**config.mk**
```make
export PLATFORM = asap7
export DESIGN_NAME = c7bicu
export DESIGN_NICKNAME = d
export VERILOG_FILES = /design/src/rtl/c7bicu.sv
export SDC_FILE = /design/constraint.sdc
export NUM_CORES = 1
export LEC_CHECK = 0
export BUFFER_PORTS_ARGS = -buffer_cell BUFx2_ASAP7_75t_R
export CORE_ASPECT_RATIO = 0.5
export CORE_MARGIN = 1
export CORE_UTILIZATION = 51
export CORNER = WC
export CTS_CLUSTER_SIZE = 8
export DETAILED_ROUTE_END_ITERATION = 10
export GPL_TIMING_DRIVEN = 0
export PLACE_DENSITY = 0.78
export SLEW_MARGIN = 40
export SYNTH_ARGS = -nofsm -noshare
export SYNTH_HDL_FRONTEND = slang
export SYNTH_SLANG_ARGS = --single-unit
```
**constraint.sdc**
```tcl
# times in ps, capacitances in fF
create_clock -name clk -period 559 [get_ports clk]
set_clock_uncertainty 20 [all_clocks]
set_input_delay 167.7 -clock clk [delete_from_list [all_inputs] [get_ports clk]]
set_output_delay 167.7 -clock clk [all_outputs]
set_load 5 [all_outputs]
```
**src/rtl/c7bicu.sv**
```systemverilog
// c7bicu: instruction-fetch bus interface with an optional single-line buffer.
// One fetch is in flight at a time. A line-buffer hit answers one cycle after
// the ack. A miss issues an aligned 8-byte bus read and returns the bus data.
module c7bicu #(
  parameter bit LBUF_EN = 1'b1
) (
  input  logic        clk,
  input  logic        reset,
  input  logic        ifu_icu_req_ic1,
  input  logic [31:0] ifu_icu_addr_ic1,
  output logic        icu_ifu_ack_ic1,
  output logic        icu_ifu_data_valid_ic2,
  output logic [63:0] icu_ifu_data_ic2,
  output logic        icu_biu_req,
  output logic [31:0] icu_biu_addr,
  input  logic        biu_icu_ack,
  input  logic        biu_icu_rvalid,
  input  logic [63:0] biu_icu_rdata,
  input  logic        icu_inv
);

  typedef enum logic [2:0] {
    IDLE     = 3'd0,
    HIT      = 3'd1,
    BUS_REQ  = 3'd2,
    BUS_WAIT = 3'd3,
    RESP     = 3'd4
  } state_t;

  state_t      state_reg;
  state_t      state_next;

  // Line buffer: a single 8-byte line, tagged by address bits [31:3].
  logic        lbuf_vld_reg;
  logic [28:0] lbuf_tag_reg;
  logic [63:0] lbuf_data_reg;

  // Aligned address of the outstanding miss and the data for the next response.
  logic [31:0] req_addr_reg;
  logic [63:0] resp_data_reg;

  logic        hit;
  logic        accept;
  logic        capture;

  // Byte-offset bits of the fetch address play no part in an 8-byte fetch.
  logic        unused_addr_bits;
  assign unused_addr_bits = ^ifu_icu_addr_ic1[2:0];

  // Hit detection, request acceptance and bus-data capture qualifiers.
  always_comb begin
    hit     = LBUF_EN & lbuf_vld_reg & ~icu_inv
              & (lbuf_tag_reg == ifu_icu_addr_ic1[31:3]);
    // Reset gating keeps the ack low while reset is held, even though the
    // state register already reads IDLE.
    accept  = ifu_icu_req_ic1 & (state_reg == IDLE) & ~reset;
    // Bus data is taken either together with the bus ack or later in BUS_WAIT;
    // rvalid in any other state is a stale beat and is dropped.
    capture = ((state_reg == BUS_REQ) & biu_icu_ack & biu_icu_rvalid)
              | ((state_reg == BUS_WAIT) & biu_icu_rvalid);
  end

  // Next-state and output decode.
  always_comb begin
    state_next             = state_reg;
    icu_ifu_ack_ic1        = accept;
    icu_ifu_data_valid_ic2 = 1'b0;
    icu_ifu_data_ic2       = 64'h0;
    icu_biu_req            = 1'b0;
    icu_biu_addr           = 32'h0;
    case (state_reg)
      IDLE: begin
        if (accept) begin
          state_next = hit ? HIT : BUS_REQ;
        end
      end
      HIT: begin
        icu_ifu_data_valid_ic2 = 1'b1;
        icu_ifu_data_ic2       = resp_data_reg;
        state_next             = IDLE;
      end
      BUS_REQ: begin
        icu_biu_req  = 1'b1;
        icu_biu_addr = req_addr_reg;
        if (biu_icu_ack) begin
          state_next = biu_icu_rvalid ? RESP : BUS_WAIT;
        end
      end
      BUS_WAIT: begin
        if (biu_icu_rvalid) begin
          state_next = RESP;
        end
      end
      RESP: begin
        icu_ifu_data_valid_ic2 = 1'b1;
        icu_ifu_data_ic2       = resp_data_reg;
        state_next             = IDLE;
      end
      default: begin
        state_next = IDLE;
      end
    endcase
  end

  // State register; reset abandons any transaction in progress.
  always_ff @(posedge clk) begin
    if (reset) begin
      state_reg <= IDLE;
    end else begin
      state_reg <= state_next;
    end
  end

  // Latch the aligned miss address when a missing request is accepted.
  always_ff @(posedge clk) begin
    if (reset) begin
      req_addr_reg <= 32'h0;
    end else if (accept && !hit) begin
      req_addr_reg <= {ifu_icu_addr_ic1[31:3], 3'b000};
    end
  end

  // Response data: a copy of the line buffer on a hit, the bus beat on a miss.
  always_ff @(posedge clk) begin
    if (reset) begin
      resp_data_reg <= 64'h0;
    end else if (accept && hit) begin
      resp_data_reg <= lbuf_data_reg;
    end else if (capture) begin
      resp_data_reg <= biu_icu_rdata;
    end
  end

  // Line buffer fill and invalidate; an invalidate in the fill cycle wins,
  // so the filled line is left invalid but the data is still returned.
  always_ff @(posedge clk) begin
    if (reset) begin
      lbuf_vld_reg  <= 1'b0;
      lbuf_tag_reg  <= 29'h0;
      lbuf_data_reg <= 64'h0;
    end else if (capture) begin
      lbuf_vld_reg  <= LBUF_EN & ~icu_inv;
      lbuf_tag_reg  <= req_addr_reg[31:3];
      lbuf_data_reg <= biu_icu_rdata;
    end else if (icu_inv) begin
      lbuf_vld_reg  <= 1'b0;
    end
  end

  // Response pulses are always single-cycle.
  a_single_pulse: assert property (@(posedge clk) disable iff (reset)
    icu_ifu_data_valid_ic2 |=> !icu_ifu_data_valid_ic2);

  // The bus address is quiet whenever no bus request is presented.
  a_quiet_bus_addr: assert property (@(posedge clk) disable iff (reset)
    !icu_biu_req |-> (icu_biu_addr == 32'h0));

  // A fetch can only be acked while no bus read is being requested.
  a_ack_not_busy: assert property (@(posedge clk) disable iff (reset)
    icu_ifu_ack_ic1 |-> !icu_biu_req);

endmodule
```
==> Word level (Yosys, flattened, before mapping) <==
Index checks and enable logic that the tools add are counted.
{ "totals": {"reg_bits": 190, "input_bits": 102, "output_inout_bits": 99, "elab_cells": 46} }
{ "classes": {"n_eq_ne": 8, "n_mux": 14, "bitwise": 10, "n_reduce_logical": 8} }
{ "op_table": {"columns": ["cell", "count"], "rows": [
  ["64-bit 2-to-1 mux", 3],
  ["32-bit 2-to-1 mux", 1],
  ["29-bit == test", 1],
  ["3-bit 2-to-1 mux", 4],
  ["3-bit case mux with 3 select lines", 1],
  ["1-bit bitwise AND", 7],
  ["3-bit by 2-bit == test with 1-bit output (second input constant)", 2],
  ["2-bit != test (second input constant)", 3],
  ["1-bit 2-to-1 mux", 4],
  ["2-bit nonzero test", 2],
  ["3-bit by 1-bit == test with 1-bit output (second input constant)", 1],
  ["3-bit == test (second input constant)", 1],
  ["3-bit zero test", 1],
  ["3-bit AND reduction", 1],
  ["1-bit logical AND", 2],
  ["2-bit 2-to-1 mux", 1],
  ["1-bit inverter", 2],
  ["2-bit OR reduction", 1],
  ["1-bit zero test", 1],
  ["1-bit bitwise OR", 1]
]} }

==> Depth between registers and ports, before layout <==
Gate-level depths: netlist of run 1.
{ "depth": {"word_depth": 6, "mapped_depth": 9, "mapped_depth_nobuf": 6} }

==> Least setup slack after synthesis of run 1 <==
OpenSTA, ideal clock, no wires.
{ "synth_timing": {"path_kind": "input to register", "startpoint": "input ifu_icu_addr_ic1[10]", "endpoint": "register req_addr_reg[21]", "setup_ps": 27.6, "arrival_ps": 566.2, "required_time_ps": 511.4, "slack_ps": -54.7, "stages": 9, "n_path_buf": 3, "cell_sequence": "AO22x1 > OR5x1 > OR4x1 > OR3x1 > NAND2x1 > BUFx3 > BUFx3 > OA211x2 > BUFx2"} }
{ "synth_between": {"elab_chain_cells": 4} }
{ "synth_lines": {"columns": ["element", "line", "rtl"], "rows": [
  ["start, declared", "10", "input logic [31:0] ifu_icu_addr_ic1,"],
  ["29-bit == test", "53", "& (lbuf_tag_reg == ifu_icu_addr_ic1[31:3]);"],
  ["1-bit bitwise AND", "53", null],
  ["1-bit zero test", "118", "end else if (accept && !hit) begin"],
  ["1-bit logical AND", "118", null],
  ["end signal, assigned", "119", "req_addr_reg <= {ifu_icu_addr_ic1[31:3], 3'b000};"],
  ["end, declared", "39", "logic [31:0] req_addr_reg;"]
]} }
No other way between the ends.
A chain may end at the register's enable or synchronous reset.

==> Worst setup path after layout of run 1 <==
{ "layout_timing": {"startpoint": "register state_reg[0]", "endpoint": "output icu_ifu_ack_ic1"} }
{ "layout_between": {"elab_chain_cells": 3} }
{ "layout_lines": {"columns": ["element", "line", "rtl"], "rows": [
  ["start, declared", "30", "state_t state_reg;"],
  ["start signal, assigned", "110", "state_reg <= state_next;"],
  ["3-bit zero test", "56", "accept = ifu_icu_req_ic1 & (state_reg == IDLE) & ~reset;"],
  ["1-bit bitwise AND (2 in a row)", "56", null],
  ["end, declared", "11", "output logic icu_ifu_ack_ic1,"]
]} }
No other way between the ends.

==> Implementation_results.wiki, run 1 <==
{| class="wikitable"
! Metric !! Value
|-
| Result of the run || finished, violations left
|-
| Failing checks || setup timing
|-
| Fraction of registers with async set/reset || 0
|-
| Yosys warnings || 1
|-
| Detailed router's first-iteration violation count || ~260
|-
| Clock root buffer master || BUFx8_ASAP7_75t_R
|-
| Setup repair after global routing missed its margin || true
|-
| Cell count after synthesis || 1039
|-
| Leakage Power || ~2900 nW
|-
| Number of buffers added on ports || between 150 and 200
|-
| Count of boundary I/O pins || 201
|-
| Peak ir drop on the vdd network || 3.40 mV
|-
| Std-Cell Rows || between 40 and 50
|-
| R2R cell count || 11
|-
| Critical setup path kind || reg2out
|-
| Overflow after GRT || 0
|-
| Chip Height || 13.6 um
|-
| Maximum number of pins on one net before global-route repair || 17
|-
| Clock buffer count from CTS || 17
|-
| Worst hold path class || in2reg
|-
| Tmin final || slightly above 600 ps
|-
| Netlist area before placement || between 100 and 150 um^2
|-
| Fraction of synthesized cell area in xor and xnor cells || 0.0209
|-
| Cell area after placement || about 150 um^2
|-
| Core box area || 261 um^2
|-
| Detailed placer's ending HPWL || 2.37 mm
|-
| Worst Tran Pin Value || 110 ps
|-
| Drt via density || a little under 8
|-
| Total GRT Usage || 0.118
|-
| Horizontal die dimension || 25.1 um
|-
| CP startpoint kind || register
|-
| Average wire per cell in the routed design || about 2.5 um
|-
| Hold Path Stages || 2
|-
| Number of different library cells in the post-synthesis netlist || 24
|-
| Clock transition at the register clock pins on the worst setup and hold paths after CTS || between 20 and 25 ps
|-
| Library cell occupying the most area in the post-synthesis netlist || DFFHQNx1_ASAP7_75t_R
|-
| Non-Filler Cell Area, Final || around 180 um^2
|-
| Synth Flop Type || DFFHQNx1_ASAP7_75t_R
|-
| Average instance area after synthesis || ~0.13 um^2
|-
| Critical R2R Launch || state_reg[0]
|-
| Critical Path Sink Type || primary output
|-
| Number of hold-repair buffers added at the cts stage || 0
|-
| Highest clock rate || about 1600 MHz
|-
| Fraction of the mapped netlist area in adder cells || 0
|-
| Max-cap check violation count || 0
|-
| Most area-consuming cells after synthesis || DFFHQNx1_ASAP7_75t_R, OA211x2_ASAP7_75t_R, BUFx2_ASAP7_75t_R, NAND2x1_ASAP7_75t_R, NOR2x1_ASAP7_75t_R
|-
| Residual antenna-violating net count after detailed routing || 0
|-
| Proportion of synthesized chip area in sequential cells || 0.406
|-
| Worst Path Required || 371 ps
|-
| Compound-cell area share of the yosys netlist || 0.281
|-
| Area Overhead vs Synth || 31.7%
|-
| Final Cycle Share || 1.11
|-
| Proportion of layout cells with a drive suffix above 1 || 0.550
|-
| Hold path endpoint || lbuf_vld_reg
|-
| Cells after DPL || approximately 1300
|-
| DRC viols || 0
|-
| R2R setup slack || -30 ps
|-
| Arrival @ worst endpoint || 433 ps
|-
| TritonCTS clock tree || done
|-
| Die area || between 300 and 400 um^2
|-
| Final antenna diode count || 0
|-
| Fraction of the mapped netlist area in simple logic gates || 0.180
|-
| Setup-violating endpoint count in the final report || about 170
|-
| Worst rel slew slack || 0.657
|-
| Hold violation count in the final report || 0
|-
| Vias in the first global route || about 10000
|-
| Latest clock arrival within the worst-skew pair || around 120 ps
|-
| Main combinational cell family by area after synthesis || compound AO/OA/AOI/OAI gates
|-
| CTS H-Tree Depth || 4
|-
| Most instantiated cells after synthesis || DFFHQNx1_ASAP7_75t_R, BUFx2_ASAP7_75t_R, OA211x2_ASAP7_75t_R
|-
| Count of final max-slew check failures || 0
|-
| Number of nets in the layout || roughly 1400
|-
| Placer's final routability congestion estimate || between 0.5 and 0.6
|-
| First-pass detailed-route iteration total || 4
|-
| Final cell count without fillers || 1392
|-
| Min-Delay Startpoint || icu_inv
|-
| Global-route wire length before repair || roughly 5.1 mm
|-
| Yosys reg bits || 190
|-
| Final setup slack of the worst path || -61.2 ps
|-
| Sink Count || 190
|-
| Via count of the routed design || ~11000
|-
| Power density normalized to cell area || 5130 nW/um^2
|-
| Capture point of the worst reg-to-reg path || resp_data_reg[46]
|-
| Layout Utilization || 0.687
|-
| Most common cell in the netlist || DFFHQNx1_ASAP7_75t_R
|-
| Overall power consumption || a little over 0.9 mW
|-
| Clock tree buffer depth || 2
|-
| Proportion of netlist area held by the largest area contributor || 0.406
|-
| Maximum fanout count along the critical path || 3
|-
| Final WL || ~3.4 mm
|-
| Starting Density || 0.522
|}
-- where the power goes --
part           total (mW)  switching, mW  leakage [nW]  internal [mW]
registers           0.374         0.0171           494          0.356
logic               0.231          0.105          2240          0.123
clock network       0.316          0.127           144          0.189
-- kinds of logic (layout without fill, tap and decap cells) --
group | Yosys count | count (layout)
and+or+nand+nor | 278 | 278
xor gates and xnor gates | 17 | 17
other | 1 | 3
AOI/OAI and AO/OA | 331 | 331
buffers and inverters | 222 | 489
DFF | 190 | 190
-- area by class of cell --
type	instances	area, um^2
buffer	168	16.5
inverter	37	1.66
fill	1210	81.8
tap	84	2.45
multi-input combinational	626	69.6
clock inverter	7	0.627
tie	3	0.131
timing repair buffer	254	27.2
sequential	190	55.4
clock buffer	23	6.23
-- layer usage --
layer	up-vias	wire length [um]	GRT usage
M1	3986	-	-
M2	5836	1250	0.273
M3	818	1630	0.229
M4	176	370	0.0332
M5	0	174	0.0403
M6	0	0	0
M7	-	0	0
-- placed cells by master, fill, tap and decap left out, types with 31 or more instances in the layout --
master	netlist	final
BUFx2_ASAP7_75t_R	181	240
DFFHQNx1_ASAP7_75t_R	190	190
OA211x2_ASAP7_75t_R	155	155
NAND2x1_ASAP7_75t_R	131	126
BUFx6f_ASAP7_75t_R	2	78
AO21x1_ASAP7_75t_R	66	66
BUFx3_ASAP7_75t_R	2	66
NOR2x2_ASAP7_75t_R	0	58
NOR2x1_ASAP7_75t_R	101	43
INVx1_ASAP7_75t_R	37	35
OA21x2_ASAP7_75t_R	33	33
AOI211x1_ASAP7_75t_R	33	33
AOI21x1_ASAP7_75t_R	33	33
BUFx12f_ASAP7_75t_R	0	31
-- timing repair --
item | 4_1_cts | 5_1_grt
gates cloned | 10 | 5
resized for setup | 313 | 136
setup buffers | 32 | 15
pin swaps | 25 | 15
endpoints found under the setup margin | 187 | 247
-- per-stage QoR --
stage / TNS, ps / hold WS (ps) / setup slack (ps)
3_3_place_gp: -14313 / 63.5 / -125
3_5_place_dp: -14917 / 65.0 / -131
5_1_grt: -8335 / 51.9 / -76.4
6_report: -6188 / 54.3 / -61.2
4_1_cts: -4586 / 53.1 / -55.4
2_1_floorplan: -2845 / 60.4 / -47.3
-- worst max-delay path, stage by stage, from the launching register on --
cell and delay (ps):
DFFHQNx1_ASAP7_75t_R 86, BUFx2_ASAP7_75t_R 35, BUFx3_ASAP7_75t_R 27, AND2x4_ASAP7_75t_R 30
NAND2x2_ASAP7_75t_R 13, OR3x1_ASAP7_75t_R 61, INVx2_ASAP7_75t_R 32, BUFx12f_ASAP7_75t_R 33
-- worst max-delay path by stage --
stage                     depth (start not counted)                    to  slack, ps                  from
after floorplan                                   9      req_addr_reg[21]        -47  ifu_icu_addr_ic1[17]
after global routing                              7  icu_ifu_data_ic2[26]        -76          state_reg[0]
after global placement                            9     resp_data_reg[49]       -125  ifu_icu_addr_ic1[29]
after detailed placement                          9     resp_data_reg[46]       -131  ifu_icu_addr_ic1[29]
final                                             7       icu_ifu_ack_ic1        -61          state_reg[0]
after CTS                                         7  icu_ifu_data_ic2[27]        -55          state_reg[0]
No activity file was read; power rests on OpenSTA's default activity.
==> run 2, diff against run 1 <==
- SKIP_LAST_GASP: default -> 1
==> Implementation_results.wiki, run 2 (synthesis gave the netlist of run 1 again) <==
{| class="wikitable"
! Metric !! Value
|-
| Result of the run || finished, violations left
|-
| Failing checks || setup timing
|-
| Worst hold path class || in2reg
|-
| Final Cycle Share || 1.11
|-
| Via count of the routed design || 10816
|-
| Max-cap check violation count || 0
|-
| Critical setup path kind || reg2out
|-
| Std-Cell Rows || 42
|-
| Residual antenna-violating net count after detailed routing || 0
|-
| CTS H-Tree Depth || 4
|-
| Maximum number of pins on one net before global-route repair || 17
|-
| Clock transition at the register clock pins on the worst setup and hold paths after CTS || ~20 ps
|-
| Switching Share || 0.272
|-
| Worst rel slew slack || 0.675
|-
| Leakage Power || 2890 nW
|-
| Area Overhead vs Synth || 32.1%
|-
| Overflow after GRT || 0
|-
| Clk pwr share || 0.343
|-
| Clock buffer count from CTS || 17
|-
| Final WL || about 3.4 mm
|-
| First-pass detailed-route iteration total || 4
|-
| Count of boundary I/O pins || between 200 and 250
|-
| Setup repair after global routing missed its margin || true
|-
| Number of nets in the layout || between 1000 and 1500
|-
| Worst Path Required || around 370 ps
|-
| Fill cell count || 1202
|-
| Maximum cell stage delay along the critical path || 85 ps
|-
| Average wire per cell in the routed design || between 2 and 2.5 um
|-
| Multi-input combinational cell area || around 70 um^2
|-
| Power density normalized to cell area || ~5100 nW/um^2
|-
| Clock tree buffer depth || 2
|-
| Capture point of the worst reg-to-reg path || resp_data_reg[53]
|-
| Vias in the first global route || 9984
|-
| Placer's final routability congestion estimate || about 0.58
|-
| Sink Count || 190
|-
| WP buf/inv || 4
|-
| DRC viols || 0
|-
| Levels on crit path || 7
|-
| Termination of the worst setup path || icu_ifu_ack_ic1
|-
| Detailed router's first-iteration violation count || around 290
|-
| Starting Density || 0.522
|-
| Critical path's slowest cell || DFFHQNx1_ASAP7_75t_R
|-
| Total GRT Usage || 0.118
|-
| List of cells traversed by the critical path || BUFx2, BUFx3, AND2x4, NAND2x2, OR3x1, INVx2, BUFx12f
|-
| Total negative setup slack || -6243 ps
|-
| Highest clock rate || about 1600 MHz
|-
| Clock root buffer master || BUFx8_ASAP7_75t_R
|-
| Chip Height || approximately 14 um
|-
| Maximum fanout count along the critical path || 3
|-
| Flip-flop and latch area || 55.4 um^2
|-
| Switching Power || 0.250 mW
|-
| Final antenna diode count || 0
|-
| Arrival @ worst endpoint || 432 ps
|-
| Overall power consumption || a little over 0.9 mW
|-
| Drt via density || approximately 7.8
|-
| Commonest cells after routing, fill and taps aside || BUFx2_ASAP7_75t_R, DFFHQNx1_ASAP7_75t_R, OA211x2_ASAP7_75t_R, NAND2x1_ASAP7_75t_R, BUFx6f_ASAP7_75t_R
|-
| Die area || around 340 um^2
|-
| Source of the critical timing path || state_reg[0]
|-
| Count of final max-slew check failures || 0
|-
| Sequential fraction of design power || 0.406
|-
| Setup-violating endpoint count in the final report || around 170
|-
| Proportion of layout cells with a drive suffix above 1 || 0.554
|-
| Number of buffers added on ports || about 190
|-
| Peak ir drop on the vdd network || 3.40 mV
|-
| Critical R2R Launch || state_reg[0]
|-
| Pint || around 0.67 mW
|-
| R2R setup slack || -29 ps
|-
| Detailed placer's ending HPWL || 2.37 mm
|-
| TritonCTS clock tree || done
|-
| Number of hold-repair buffers added at the cts stage || 0
|-
| Horizontal die dimension || 25.1 um
|-
| Comb power frac || 0.251
|-
| Global-route wire length before repair || 5.13 mm
|-
| R2R cell count || 11
|-
| Final setup slack of the worst path || -61.0 ps
|-
| Hold violation count in the final report || 0
|-
| CP startpoint kind || register
|-
| Latest clock arrival within the worst-skew pair || 115 ps
|-
| Cell family with the largest share of critical-path delay || buffers and inverters
|-
| Worst Tran Pin Value || roughly 100 ps
|-
| Critical Path Sink Type || primary output
|-
| Tmin final || around 620 ps
|-
| Most common library cell in the layout ignoring fill and taps || BUFx2_ASAP7_75t_R
|-
| Core box area || 261 um^2
|}
[run 2: cell count changes in the layout (fill, tap and decap cells not counted)]
cell                delta
BUFx3_ASAP7_75t_R      -5
NOR2x1_ASAP7_75t_R     -5
NOR2x2_ASAP7_75t_R     +5
BUFx4f_ASAP7_75t_R     +3
BUFx6f_ASAP7_75t_R     +2
[run 2: power groups by stage]
| stage | clock network [mW] | logic [mW] | registers, mW |
|---|---|---|---|
| 2_1_floorplan | 0 | 0.138 | 0.380 |
| 3_3_place_gp | 0 | 0.170 | 0.382 |
| 3_5_place_dp | 0 | 0.172 | 0.382 |
| 4_1_cts | 0.318 | 0.208 | 0.373 |
| 5_1_grt | 0.328 | 0.240 | 0.375 |
| 6_report | 0.317 | 0.231 | 0.374 |
[run 2: timing repair]
item | 4_1_cts | 5_1_grt
setup buffers | 32 | 15
endpoints found under the hold margin | 0 | 0
setup endpoints to repair | 187 | 236
gates cloned | 10 | 5
pin swaps | 25 | 7
gates resized for setup | 306 | 154
[run 2: stage by stage]
stage / util / hold WS, ps / instance area, um^2 / setup slack, ps / instances
floorplan: - / 60.4 / 137 / -47.3 / 1041
global placement: 0.587 / 63.5 / 153 / -125 / 1318
detailed placement: 0.587 / 65.0 / 153 / -131 / 1318
CTS: 0.664 / 53.1 / 174 / -55.4 / 1387
global route: 0.689 / 51.9 / 180 / -73.8 / 1392
finish: 0.689 / 55.1 / 180 / -61.0 / 1392
[run 2: worst min-delay path by stage]
stage | start | end | slack [ps] | cells past startpoint
detailed placement | lbuf_data_reg[37] | resp_data_reg[37] | 65 | 1
global route | icu_inv | lbuf_vld_reg | 52 | 2
CTS | icu_inv | lbuf_vld_reg | 53 | 2
floorplan | lbuf_vld_reg | lbuf_vld_reg | 60 | 1
finish | icu_inv | lbuf_vld_reg | 55 | 2
global placement | lbuf_data_reg[35] | resp_data_reg[35] | 64 | 1
[run 2: cell type report]
cell class,count,area share
plain buffers,168,0.0909
clock buffers,23,0.0345
clock inverters,7,0.00348
inverters,37,0.00922
multi-input cells,626,0.388
flip-flops and latches,190,0.307
well taps,84,0.0136
tie cells,3,0.000728
repair buffers,254,0.152
[run 2: per-layer routing]
layer / GRT usage / up-vias / wire (um) / part of all wire
M1: - / 3989 / - / -
M2: 0.273 / 5809 / 1230 / 0.36
M3: 0.229 / 832 / 1640 / 0.48
M4: 0.0332 / 184 / 386 / 0.11
M5: 0.0401 / 2 / 176 / 0.051
M6: 0 / 0 / 0 / 0
M7: 0 / - / 0 / 0
